[src/rtl/pe_pkg.sv]
`default_nettype none
// ============================================================================
// Module      : pe_pkg
// Description : Shared widths, state encoding and helpers for the MAC PE.
// Revision    : 1.0 - initial release
// ============================================================================
package pe_pkg;

    localparam int c_IFMAP_W  = 8;
    localparam int c_WEIGHT_W = 8;
    localparam int c_ACC_W    = 32;
    localparam int c_CNT_W    = 16;
    localparam int c_IFMAP_ZP = 128;

    localparam int c_STATE_W = 2;
    typedef logic [c_STATE_W-1:0] pe_state_t;

    localparam pe_state_t c_ST_IDLE = 2'd0;
    localparam pe_state_t c_ST_ACC  = 2'd1;
    localparam pe_state_t c_ST_DONE = 2'd2;

    // One bit for the zero-extended ifmap sign, one for the ZP subtraction carry.
    function automatic int prod_width(input int ifmap_w, input int weight_w);
        return ifmap_w + weight_w + 2;
    endfunction

endpackage
`default_nettype wire

[src/rtl/pe_zp_mult.sv]
`default_nettype none
// ============================================================================
// Module      : pe_zp_mult
// Description : Combinational (ifmap - zero point) x signed weight multiplier.
// Revision    : 1.0 - initial release
// ============================================================================
module pe_zp_mult
    import pe_pkg::*;
#(
    parameter int IFMAP_W  = c_IFMAP_W,
    parameter int WEIGHT_W = c_WEIGHT_W,
    parameter int IFMAP_ZP = c_IFMAP_ZP,
    parameter int PROD_W   = prod_width(IFMAP_W, WEIGHT_W)
) (
    input  logic                       i_clk_unused_n,
    input  logic        [IFMAP_W-1:0]  i_ifmap,
    input  logic signed [WEIGHT_W-1:0] i_weight,
    output logic signed [PROD_W-1:0]   o_prod
);

    logic signed [PROD_W-1:0] w_ifmap_ext;
    logic signed [PROD_W-1:0] w_zp;
    logic signed [PROD_W-1:0] w_ifmap_adj;
    logic signed [PROD_W-1:0] w_weight_ext;
    logic                     w_unused;

    assign w_unused     = i_clk_unused_n;
    assign w_ifmap_ext  = PROD_W'({1'b0, i_ifmap});
    assign w_zp         = PROD_W'(IFMAP_ZP);
    assign w_ifmap_adj  = w_ifmap_ext - w_zp;
    assign w_weight_ext = {{(PROD_W-WEIGHT_W){i_weight[WEIGHT_W-1]}}, i_weight};

    // Both operands fit well inside PROD_W, so the truncated product is exact.
    assign o_prod = w_ifmap_adj * w_weight_ext;

endmodule
`default_nettype wire

[src/rtl/pe_mac_acc.sv]
`default_nettype none
// ============================================================================
// Module      : pe_mac_acc
// Description : Multi-cycle MAC processing element with bias, run-length
//               counter, valid/ready streaming and optional output ReLU.
// Revision    : 1.0 - initial release
// ============================================================================
module pe_mac_acc
    import pe_pkg::*;
#(
    parameter int IFMAP_W  = c_IFMAP_W,
    parameter int WEIGHT_W = c_WEIGHT_W,
    parameter int ACC_W    = c_ACC_W,
    parameter int CNT_W    = c_CNT_W,
    parameter int IFMAP_ZP = c_IFMAP_ZP
) (
    input  logic                       clk,
    input  logic                       rst,
    input  logic                       start,
    input  logic        [CNT_W-1:0]    len,
    input  logic signed [ACC_W-1:0]    bias,
    input  logic                       relu_en,
    input  logic                       in_valid,
    output logic                       in_ready,
    input  logic        [IFMAP_W-1:0]  ifmap,
    input  logic signed [WEIGHT_W-1:0] weight,
    output logic                       out_valid,
    input  logic                       out_ready,
    output logic signed [ACC_W-1:0]    opsum,
    output logic                       busy
);

    localparam int c_PROD_W = prod_width(IFMAP_W, WEIGHT_W);

    pe_state_t                r_state;
    logic signed [ACC_W-1:0]  r_acc;
    logic        [CNT_W-1:0]  r_cnt;
    logic                     r_relu;

    logic signed [c_PROD_W-1:0] w_prod;
    logic signed [ACC_W-1:0]    w_prod_ext;
    logic                       w_beat;
    logic                       w_clamp;

    pe_zp_mult #(
        .IFMAP_W  (IFMAP_W),
        .WEIGHT_W (WEIGHT_W),
        .IFMAP_ZP (IFMAP_ZP),
        .PROD_W   (c_PROD_W)
    ) u_mult (
        .i_clk_unused_n (1'b0),
        .i_ifmap        (ifmap),
        .i_weight       (weight),
        .o_prod         (w_prod)
    );

    // Narrow accumulators simply keep the low bits; the sum wraps either way.
    if (ACC_W > c_PROD_W) begin : g_sext
        assign w_prod_ext = {{(ACC_W-c_PROD_W){w_prod[c_PROD_W-1]}}, w_prod};
    end else if (ACC_W == c_PROD_W) begin : g_same
        assign w_prod_ext = w_prod;
    end else begin : g_trunc
        assign w_prod_ext = ACC_W'(w_prod);
    end

    assign in_ready  = (r_state == c_ST_ACC);
    assign out_valid = (r_state == c_ST_DONE);
    assign busy      = (r_state == c_ST_ACC) || (r_state == c_ST_DONE);
    assign w_beat    = in_valid && in_ready;
    assign w_clamp   = r_relu && r_acc[ACC_W-1];
    assign opsum     = (out_valid && !w_clamp) ? r_acc : '0;

    always_ff @(posedge clk) begin
        if (rst) begin
            r_state <= c_ST_IDLE;
            r_acc   <= '0;
            r_cnt   <= '0;
            r_relu  <= 1'b0;
        end else begin
            case (r_state)
                c_ST_IDLE: begin
                    if (start) begin
                        r_acc   <= bias;
                        r_cnt   <= len;
                        r_relu  <= relu_en;
                        r_state <= (len == '0) ? c_ST_DONE : c_ST_ACC;
                    end
                end
                c_ST_ACC: begin
                    if (w_beat) begin
                        r_acc <= r_acc + w_prod_ext;
                        r_cnt <= r_cnt - 1'b1;
                        if (r_cnt == CNT_W'(1)) begin
                            r_state <= c_ST_DONE;
                        end
                    end
                end
                c_ST_DONE: begin
                    // A start seen here is dropped: the handshake cycle is a bubble.
                    if (out_ready) begin
                        r_state <= c_ST_IDLE;
                    end
                end
                default: begin
                    r_state <= c_ST_IDLE;
                end
            endcase
        end
    end

endmodule
`default_nettype wire

[config.mk]
export PLATFORM = ihp-sg13g2
export DESIGN_NAME = pe_mac_acc
export DESIGN_NICKNAME = d
export VERILOG_FILES = /design/src/rtl/pe_pkg.sv /design/src/rtl/pe_zp_mult.sv /design/src/rtl/pe_mac_acc.sv
export SDC_FILE = /design/constraint.sdc
export NUM_CORES = 1
export LEC_CHECK = 0
export ABC_AREA = 1
export BUFFER_PORTS_ARGS = -buffer_cell sg13g2_buf_2
export CAP_MARGIN = 20
export CORE_MARGIN = 22
export CORE_UTILIZATION = 35
export CTS_BUF_LIST = sg13g2_buf_2 sg13g2_buf_4 sg13g2_buf_8
export CTS_CLUSTER_DIAMETER = 100
export CTS_CLUSTER_SIZE = 4
export DETAILED_ROUTE_END_ITERATION = 8
export HOLD_SLACK_MARGIN = 0.12
export SYNTH_ARGS = -nofsm -noshare
export SYNTH_HDL_FRONTEND = slang
export SYNTH_SLANG_ARGS = --single-unit
[constraint.sdc]
create_clock -name clk -period 7.3 [get_ports clk]
set_input_delay 0.73 -clock clk [delete_from_list [all_inputs] [get_ports clk]]
set_output_delay 0.73 -clock clk [all_outputs]
set_load 0.1 [all_outputs]
Word level (Yosys, flattened, before mapping)
Cells that the tools add are included.
W data, S select, Z words.

storage, ports and cells
  bits in registers = 51
  bits in latches = 0
  memory bits (writable) = 0
  bits in read-only memories = 0
  input bits = 70
  output and inout bits = 35
  word-level logic and storage cells = 39
  memories = 0

operators by class
  $add $sub $neg = 3
  $mul = 1
  divide/modulo/power cells = 0
  $lt $le $gt $ge = 0
  equal/unequal tests = 7
  shift-type cells = 0
  muxes and demuxes = 13
  bitwise logic cells = 0
  reductions and logical operators = 11

operators by type and width
  operator                 number
  $mux W32                 3
  $pmux W32 S2             1
  $add A32 B18 Y32         1
  $mux W16                 2
  $pmux W16 S2             1
  $mul A9 B8 Y17           1
  $eq A16 B1 Y1 const B    1
  $logic_not A16 Y1        1
  $sub A16 B1 Y16 const B  1
  $mux W2                  5
  $sub A8 B8 Y9 const B    1
  $ne A2 B1 Y1 const B     3
  $pmux W2 S3              1
  $reduce_and A4 Y1        1
  $logic_and A1 B1 Y1      3
  $reduce_and A3 Y1        1
  $eq A2 B1 Y1 const B     1
  $eq A2 B2 Y1 const B     1
  $logic_not A2 Y1         1
  $ne A2 B2 Y1 const B     1
  $reduce_and A2 Y1        1
  $reduce_bool A2 Y1       1
  $logic_not A1 Y1         1
  $logic_or A1 B1 Y1       1

Depth between registers and ports, before layout
Gate-level depths: netlist of run 1.

  depth in word-level cells = 5
  mapped depth = 52
  depth with buffers taken out = 51

Cells and area by module
From an unflattened synthesis of run 1, not the netlist that was laid out.

unflattened totals
  cell total of the unflattened synthesis = 1174
  area total of the unflattened synthesis = 13181.4 µm²

modules (own cells, without submodules)
  module      instances  cells an instance  area each (µm²)  seq. area each (µm²)
  pe_mac_acc  1          675                8103.0           2498.4
  pe_zp_mult  1          499                5078.4           0.0

Worst setup path after synthesis of run 1
Ideal clock, no wire load.

  path type = input-to-reg
  start = in weight[2]
  end = reg r_acc[30]
  setup time = 124 ps
  arrival = 3599 ps
  required time = 7176 ps
  setup slack = 3577 ps
  stages on the path = 34
  buffers on the path = 2
  cells stage by stage = buf_4 -> nor2b_1 -> buf_1 -> xnor2_1 -> inv_2 -> xnor2_1 -> xor2_1 -> xor2_1 -> xor2_1 -> xnor2_1 -> xor2_1 -> xor2_1 -> nand2_2 -> nand2b_2 -> nand2_2 -> nand2_2 -> nand3b_1 -> nand2_2 -> nand3_1 -> nand2_2 -> nand3_1 -> nand2_2 -> nand2_2 -> nand2_2 -> nand2_2 -> nand2_2 -> nand3_1 -> nand2_2 -> nand2_2 -> nand2_1 -> nand2_2 -> nand3_1 -> nand2_2 -> a21oi_2

between the ends
  longest elaborated chain between the ends = 4

RTL lines
  what                    line              RTL
  start: declaration      pe_mac_acc.sv:26  input logic signed [WEIGHT_W-1:0] weight,
  $mul A9 B8 Y17          pe_zp_mult.sv:34  assign o_prod = w_ifmap_adj * w_weight_ext;
  $add A32 B18 Y32        pe_mac_acc.sv:91  r_acc <= r_acc + w_prod_ext;
  $mux W32                pe_mac_acc.sv:90  if (w_beat) begin
  $pmux W32 S2            pe_mac_acc.sv:80  case (r_state)
  end signal: assignment  pe_mac_acc.sv:83  r_acc <= bias;
  end signal: assignment  pe_mac_acc.sv:91
  end: declaration        pe_mac_acc.sv:36  logic signed [ACC_W-1:0] r_acc;

Every way passes these cells. The select of a mux whose other input is x is not followed.
A chain may end at the register's enable or synchronous reset.

Final worst setup path of run 1
  start = in weight[0]
  end = reg r_acc[31]

Same word-level chain as after synthesis.

==> results.py, run 1 <==
metrics = {
    "final_layout": {
        "antennaDiodeCount": 0,
        "mostFrequentLayoutCell": "nand2_1",
        "fin_area_um2": 16880,
        "n_fill_cell": 3031,
        "area_delta_synth_final_pct": 7.200,
        "final_cells": 1590,
        "layout-drive-gt1-share_pct": 12.64,
        "mostFrequentLayoutCells": "193 x nand2_1, 177 x nor2_1, 162 x xnor2_1",
        "final_core_util_pct": 38.37,
        "nets": 1657,
        "seq_area_um2": 2498,
        "multi_input_area_um2": 11490,
    },
    "drt": {
        "drt_pass1_iterations": 5,
        "final_antenna_net_count": 0,
        "routed_via_density": 5.430,
        "dr.first_iter.drc_count": 352,
        "dr_total_vias": 8634,
        "drc": 0,
        "wl_per_cell_um": 20.78,
        "wirelength_um": 33040,
    },
    "placed_design": {
        "dp_cells": 1576,
        "hpwlAfterDp_um": 28710,
        "dp_slack_ps": 2892,
        "port_buffers": 104,
        "post_dp_cell_area_um2": 16650,
        "gp_congestion": 0.5234,
    },
    "timing": {
        "min_period_ps": 4245,
        "finalSetupViolations": 0,
        "slew_viol_final": 0,
        "hold_violations": 0,
        "holdWs_ps": 303.3,
        "fin_crit_sh_pct": 58.15,
        "clock-skew-final_ps": 5.870,
        "drv_fanout": 0,
        "rsz0062_at_grt": "no",
        "worst_slack_ps": 3055,
        "worst-slew-pin-transition_ps": 488.5,
        "tns_ps": 0,
        "timing.fmax_ghz": 0.2356,
        "slew_headroom_pct": 80.52,
    },
    "die": {
        "start_util_pct": 35.79,
        "die_h_um": 256.1,
        "coreArea_um2": 44010,
        "num_rows": 55,
        "well_tap_count": 0,
        "die-width_um": 256.1,
        "io_pins": 105,
        "die-area_um2": 65610,
    },
    "logic_synthesis": {
        "yosysTopAreaCell": "dfrbpq_1",
        "ys_ff_latch": 51,
        "synth_top_area_share_pct": 15.86,
        "synth-main-ff-cell": "dfrbpq_1",
        "synth_area_leaders": "dfrbpq_1 16%, xnor2_1 15%, nand2_1 8.9%, xor2_1 8.3%, nor2_1 8.2%",
        "synth_area_um2": 15750,
        "netlist_instances": 1421,
        "seq_area_frac_synth_pct": 15.86,
        "synth_cell_types": 36,
        "postSynthAreaPerCell_um2": 11.08,
        "synth_warnings": 1,
    },
    "critical_path": {
        "crit_fanout": 8,
        "end_kind": "flop",
        "setup.worst_path.start": "weight[0]",
        "criticalPathCategory": "in -> reg",
        "r2r-start": "r_acc[5]",
        "start_kind": "input pin",
        "regToRegSetupSlack_ps": 3980,
        "critPathArrivalTime_ps": 4310,
        "cp.required_ps": 7360,
    },
    "cts": {
        "path_clk_slew_ps": 30,
        "cts-root-buf": "buf_8",
        "clock-sinks": 51,
        "h-tree-depth": 3,
        "cts_tree": "done",
        "clock_latency_ps": 190,
        "numCtsBuffers": 9,
        "cts_hold_buf": 0,
        "cts_setup_buffers": 0,
        "cts-resized-gates": 0,
        "clk_path_buf_depth": 2,
    },
    "hold_path": {
        "hp-start": "r_relu",
        "hp-class": "reg -> reg",
    },
    "grt": {
        "grt_max_degree": 9,
        "overflow": 0,
        "grt_first_pass_wirelength_um": 52310,
        "track_usage_pct": 6.643,
        "grt_pass1_vias": 8649,
        "antenna_found_initial": 0,
    },
    "run": {
        "cap_violations": 0,
    },
    "power": {
        "leakagePower_nw": 1736,
        "irDropWorstVdd_v": 0.01055,
        "p_per_area_nw_per_um2": 211.7,
        "total_power_mw": 3.575,
    },
    "run_status": {
        "status": "completed",
    },
}
-- layer usage --
metal | routed length, µm | part of all wire [%] | GRT usage, % | vias to the layer above
Metal1 | - | - | - | 4799
Metal2 | 18610 | 56 | 16.78 | 3721
Metal3 | 13960 | 42 | 10.47 | 114
Metal4 | 462 | 1.4 | 0 | 0
Metal5 | 0 | 0 | 0 | -
-- cell usage after synthesis, types with 6 or more instances --
cell type / number
xnor2_1: 162
buf_1: 34
nand2_2: 60
buf_8: 17
and2_1: 19
nand3_1: 54
a21o_1: 36
nor2b_1: 29
nor3_1: 7
xor2_1: 90
a22oi_1: 6
dfrbpq_1: 51
o21ai_1: 109
inv_1: 151
nand2b_1: 39
a21oi_1: 132
inv_2: 7
a21oi_2: 6
nor2_1: 177
nor2_2: 6
nand2_1: 193
-- flip-flops by register name (all words and copies together), names as in the netlist --
| signal | count |
|---|---|
| r_acc | 32 |
| r_cnt | 16 |
| r_relu | 1 |
| r_state | 2 |
-- path summary, 6_finish.rpt --
check             cells after the start   endpoint
hold reg to reg                       2     r_relu
setup reg to reg                     40  r_acc[29]
hold / removal                        2     r_relu
setup / recovery                     25  r_acc[31]
-- cell type report --
type | count | share of cell area (%)
Clock buffer | 9 | 1.257
Clock inverter | 5 | 0.1612
Inverter | 161 | 5.362
Multi-Input combinational cell | 1148 | 68.02
Sequential cell | 51 | 14.80
Tie cell | 51 | 2.192
Timing Repair Buffer | 165 | 8.210
-- worst max-delay path, stage by stage --
cell and delay (ps):
buf_2 80, o21ai_1 340, buf_1 260, buf_1 220, buf_1 240, buf_1 220, buf_1 230, buf_1 220
xnor2_1 170, xor2_1 170, xor2_1 190, xnor2_1 150, xor2_1 160, xnor2_1 150, xor2_1 160, inv_1 80
nor2_1 80, nand2_2 70, nand2_2 40, nand3_1 90, nand2_1 50, nand2_1 50, nand3_1 40, nand2_1 70
a21oi_2 60
-- logic make-up (layout without fill, tap and decap cells) --
kind of cell,Yosys count,after routing,share of synthesized area (%)
other,1,51,0.04608
buffers and inverters,221,340,11.17
flip-flops,51,51,15.86
AND/OR/NAND/NOR,603,603,31.58
AO/OA/AOI/OAI,293,293,18.12
XOR/XNOR,252,252,23.22
-- power breakdown --
part           switching, mW  total (mW)  internal [mW]
logic                   1.68        2.82           1.14
registers             0.0452       0.579          0.534
clock network         0.0825       0.177         0.0930
Power figures use the tool's default switching activity.
==> run 2: changes to the inputs <==
==> constraint.sdc (replaced) <==
create_clock -name clk -period 3.91 [get_ports clk]
set_input_delay 0.391 -clock clk [delete_from_list [all_inputs] [get_ports clk]]
set_output_delay 0.391 -clock clk [all_outputs]
set_load 0.1 [all_outputs]
==> run 2 against run 1 <==
Total power is 93% higher. Non-clock buffer count is 51 higher. Clock-buffer cell count stayed put. Global-route usage is 0.20 points higher. Combinational power is 94% higher. Critical endpoint unchanged. Highest routed layer is now Metal5.
==> results.py, run 2 (same netlist as run 1, synthesis figures left out) <==
metrics = {
    "timing": {
        "hold_violations": 0,
        "drv_fanout": 0,
        "finalSetupViolations": 0,
        "timing.fmax_ghz": 0.2768,
        "clock-skew-final_ps": 7.507,
        "slew_viol_final": 0,
        "tns_ps": 0,
        "min_period_ps": 3612,
        "slew_headroom_pct": 87.23,
        "fin_crit_sh_pct": 92.38,
        "worst_slack_ps": 297.8,
        "worst-slew-pin-transition_ps": 320.3,
        "holdWs_ps": 303.3,
    },
    "drt": {
        "drt_pass1_iterations": 5,
        "drc": 0,
        "dr_total_vias": 8948,
        "final_antenna_net_count": 0,
        "routed_via_density": 5.453,
        "wl_per_cell_um": 20.83,
        "wirelength_um": 34180,
        "dr.first_iter.drc_count": 457,
    },
    "power": {
        "pwr-share-clk_pct": 4.8,
        "power_frac_comb_pct": 79.5,
        "p_sw_share_pct": 49.67,
        "switchingPower_mw": 3.426,
        "p_per_area_nw_per_um2": 397.4,
        "irDropWorstVdd_v": 0.007625,
        "total_power_mw": 6.897,
        "p_int_mw": 3.469,
        "leakagePower_nw": 1718,
        "pwr-share-seq_pct": 15.7,
    },
    "critical_path": {
        "critPathArrivalTime_ps": 3670,
        "end_kind": "flop",
        "cp.required_ps": 3970,
        "regToRegSetupSlack_ps": 630,
        "r2r-start": "r_acc[6]",
        "cpPeakStageDelay_ps": 170,
        "start_kind": "input pin",
        "crit_fanout": 7,
        "criticalPathCategory": "in -> reg",
        "worstReg2RegEnd": "r_acc[31]",
        "slowest_stage": "nand3_1",
        "cpMostUsedCell": "nand2_2",
        "reg2reg_depth": 42,
    },
    "placed_design": {
        "dp_slack_ps": 13.73,
        "dp_cells": 1606,
        "gp_congestion": 0.5195,
        "hpwlAfterDp_um": 28870,
        "port_buffers": 104,
    },
    "final_layout": {
        "area_delta_synth_final_pct": 10.19,
        "mostFrequentLayoutCell": "nand2_1",
        "layout-drive-gt1-share_pct": 13.47,
        "nets": 1708,
        "antennaDiodeCount": 0,
        "reg_top3": "r_acc (32), r_cnt (16), r_state (2)",
        "top_register": "r_acc",
        "mostFrequentLayoutCells": "186 x nand2_1, 176 x nor2_1, 162 x xnor2_1",
        "largest_reg_flops": 32,
        "final_cells": 1641,
        "n_fill_cell": 2978,
    },
    "cts": {
        "clk_path_buf_depth": 2,
        "cts_hold_buf": 0,
        "cts_tree": "done",
        "h-tree-depth": 3,
        "clock-sinks": 51,
        "path_clk_slew_ps": 40,
        "cts-root-buf": "buf_8",
        "numCtsBuffers": 9,
        "clock_latency_ps": 190,
    },
    "run": {
        "cap_violations": 0,
    },
    "run_status": {
        "status": "completed",
    },
    "grt": {
        "antenna_found_initial": 0,
        "grt_first_pass_wirelength_um": 53810,
        "grt_pass1_vias": 8938,
        "track_usage_pct": 6.841,
        "overflow": 0,
        "grt_max_degree": 9,
    },
    "die": {
        "io_pins": 105,
        "start_util_pct": 35.79,
        "die-area_um2": 65610,
        "well_tap_count": 0,
        "coreArea_um2": 44010,
        "die_h_um": 256.1,
        "num_rows": 55,
        "die-width_um": 256.1,
    },
    "hold_path": {
        "whs_endpoint": "r_relu",
        "hp-start": "r_relu",
        "holdPathStages": 2,
        "hp-class": "reg -> reg",
    },
}
run 2: cell types whose count changed in the layout (fill, tap and decap cells not counted), sizes merged:
cell  delta
buf     +51
run 2: routing by layer:
metal | wire length (µm) | track usage, %
Metal5 | 13 | 0
Metal4 | 687 | 0.01331
Metal3 | 14410 | 10.91
Metal2 | 19060 | 17.10
run 2: stage by stage:
step	util [%]	cell area (µm²)
2_1_floorplan	-	16110
3_3_place_gp	38.36	16880
3_5_place_dp	38.36	16880
4_1_cts	38.91	17120
5_1_grt	39.44	17360
6_report	39.44	17360
run 2: worst max-delay path: cells and delay by family:
family / cells / cell delay [ps]
xor+xnor: 2 / 220
compound gates: 1 / 60
simple gates: 42 / 2770
buf+inv: 3 / 240
run 2: area by class of cell:
cell class                      instances  area, µm²  area share (%)
Multi-Input combinational cell       1148      11520           66.38
Sequential cell                        51       2498           14.39
Timing Repair Buffer                  216       1822           10.50
Inverter                              161      905.4           5.216
Tie cell                               51      370.1           2.133
Clock buffer                            9      212.3           1.223
Clock inverter                          5      27.22          0.1568
run 2: how the worst max path moves through the flow:
stage	from	end	slack, ps	cells after the start
detailed placement	weight[0]	r_acc[31]	10	46
finish	ifmap[0]	r_acc[31]	300	48
global placement	weight[0]	r_acc[31]	150	45
CTS	weight[0]	r_acc[31]	220	46
global route	ifmap[4]	r_acc[31]	-40	45
floorplan	weight[2]	r_acc[30]	530	34
run 2: power groups by stage:
stage                     sequential, mW  clock, mW  combinational, mW
after global placement              1.09          0               5.33
after detailed placement            1.09          0               5.41
final                               1.08      0.330               5.48
after floorplan                     1.06          0               4.36
after CTS                           1.09      0.343               5.43
after global routing                1.10      0.363               6.10
run 2: what timing repair did:
action                                  4_1_cts  5_1_grt
setup buffers                                 0       21
gates resized for setup                       0       17
endpoints found under the setup margin        0        6
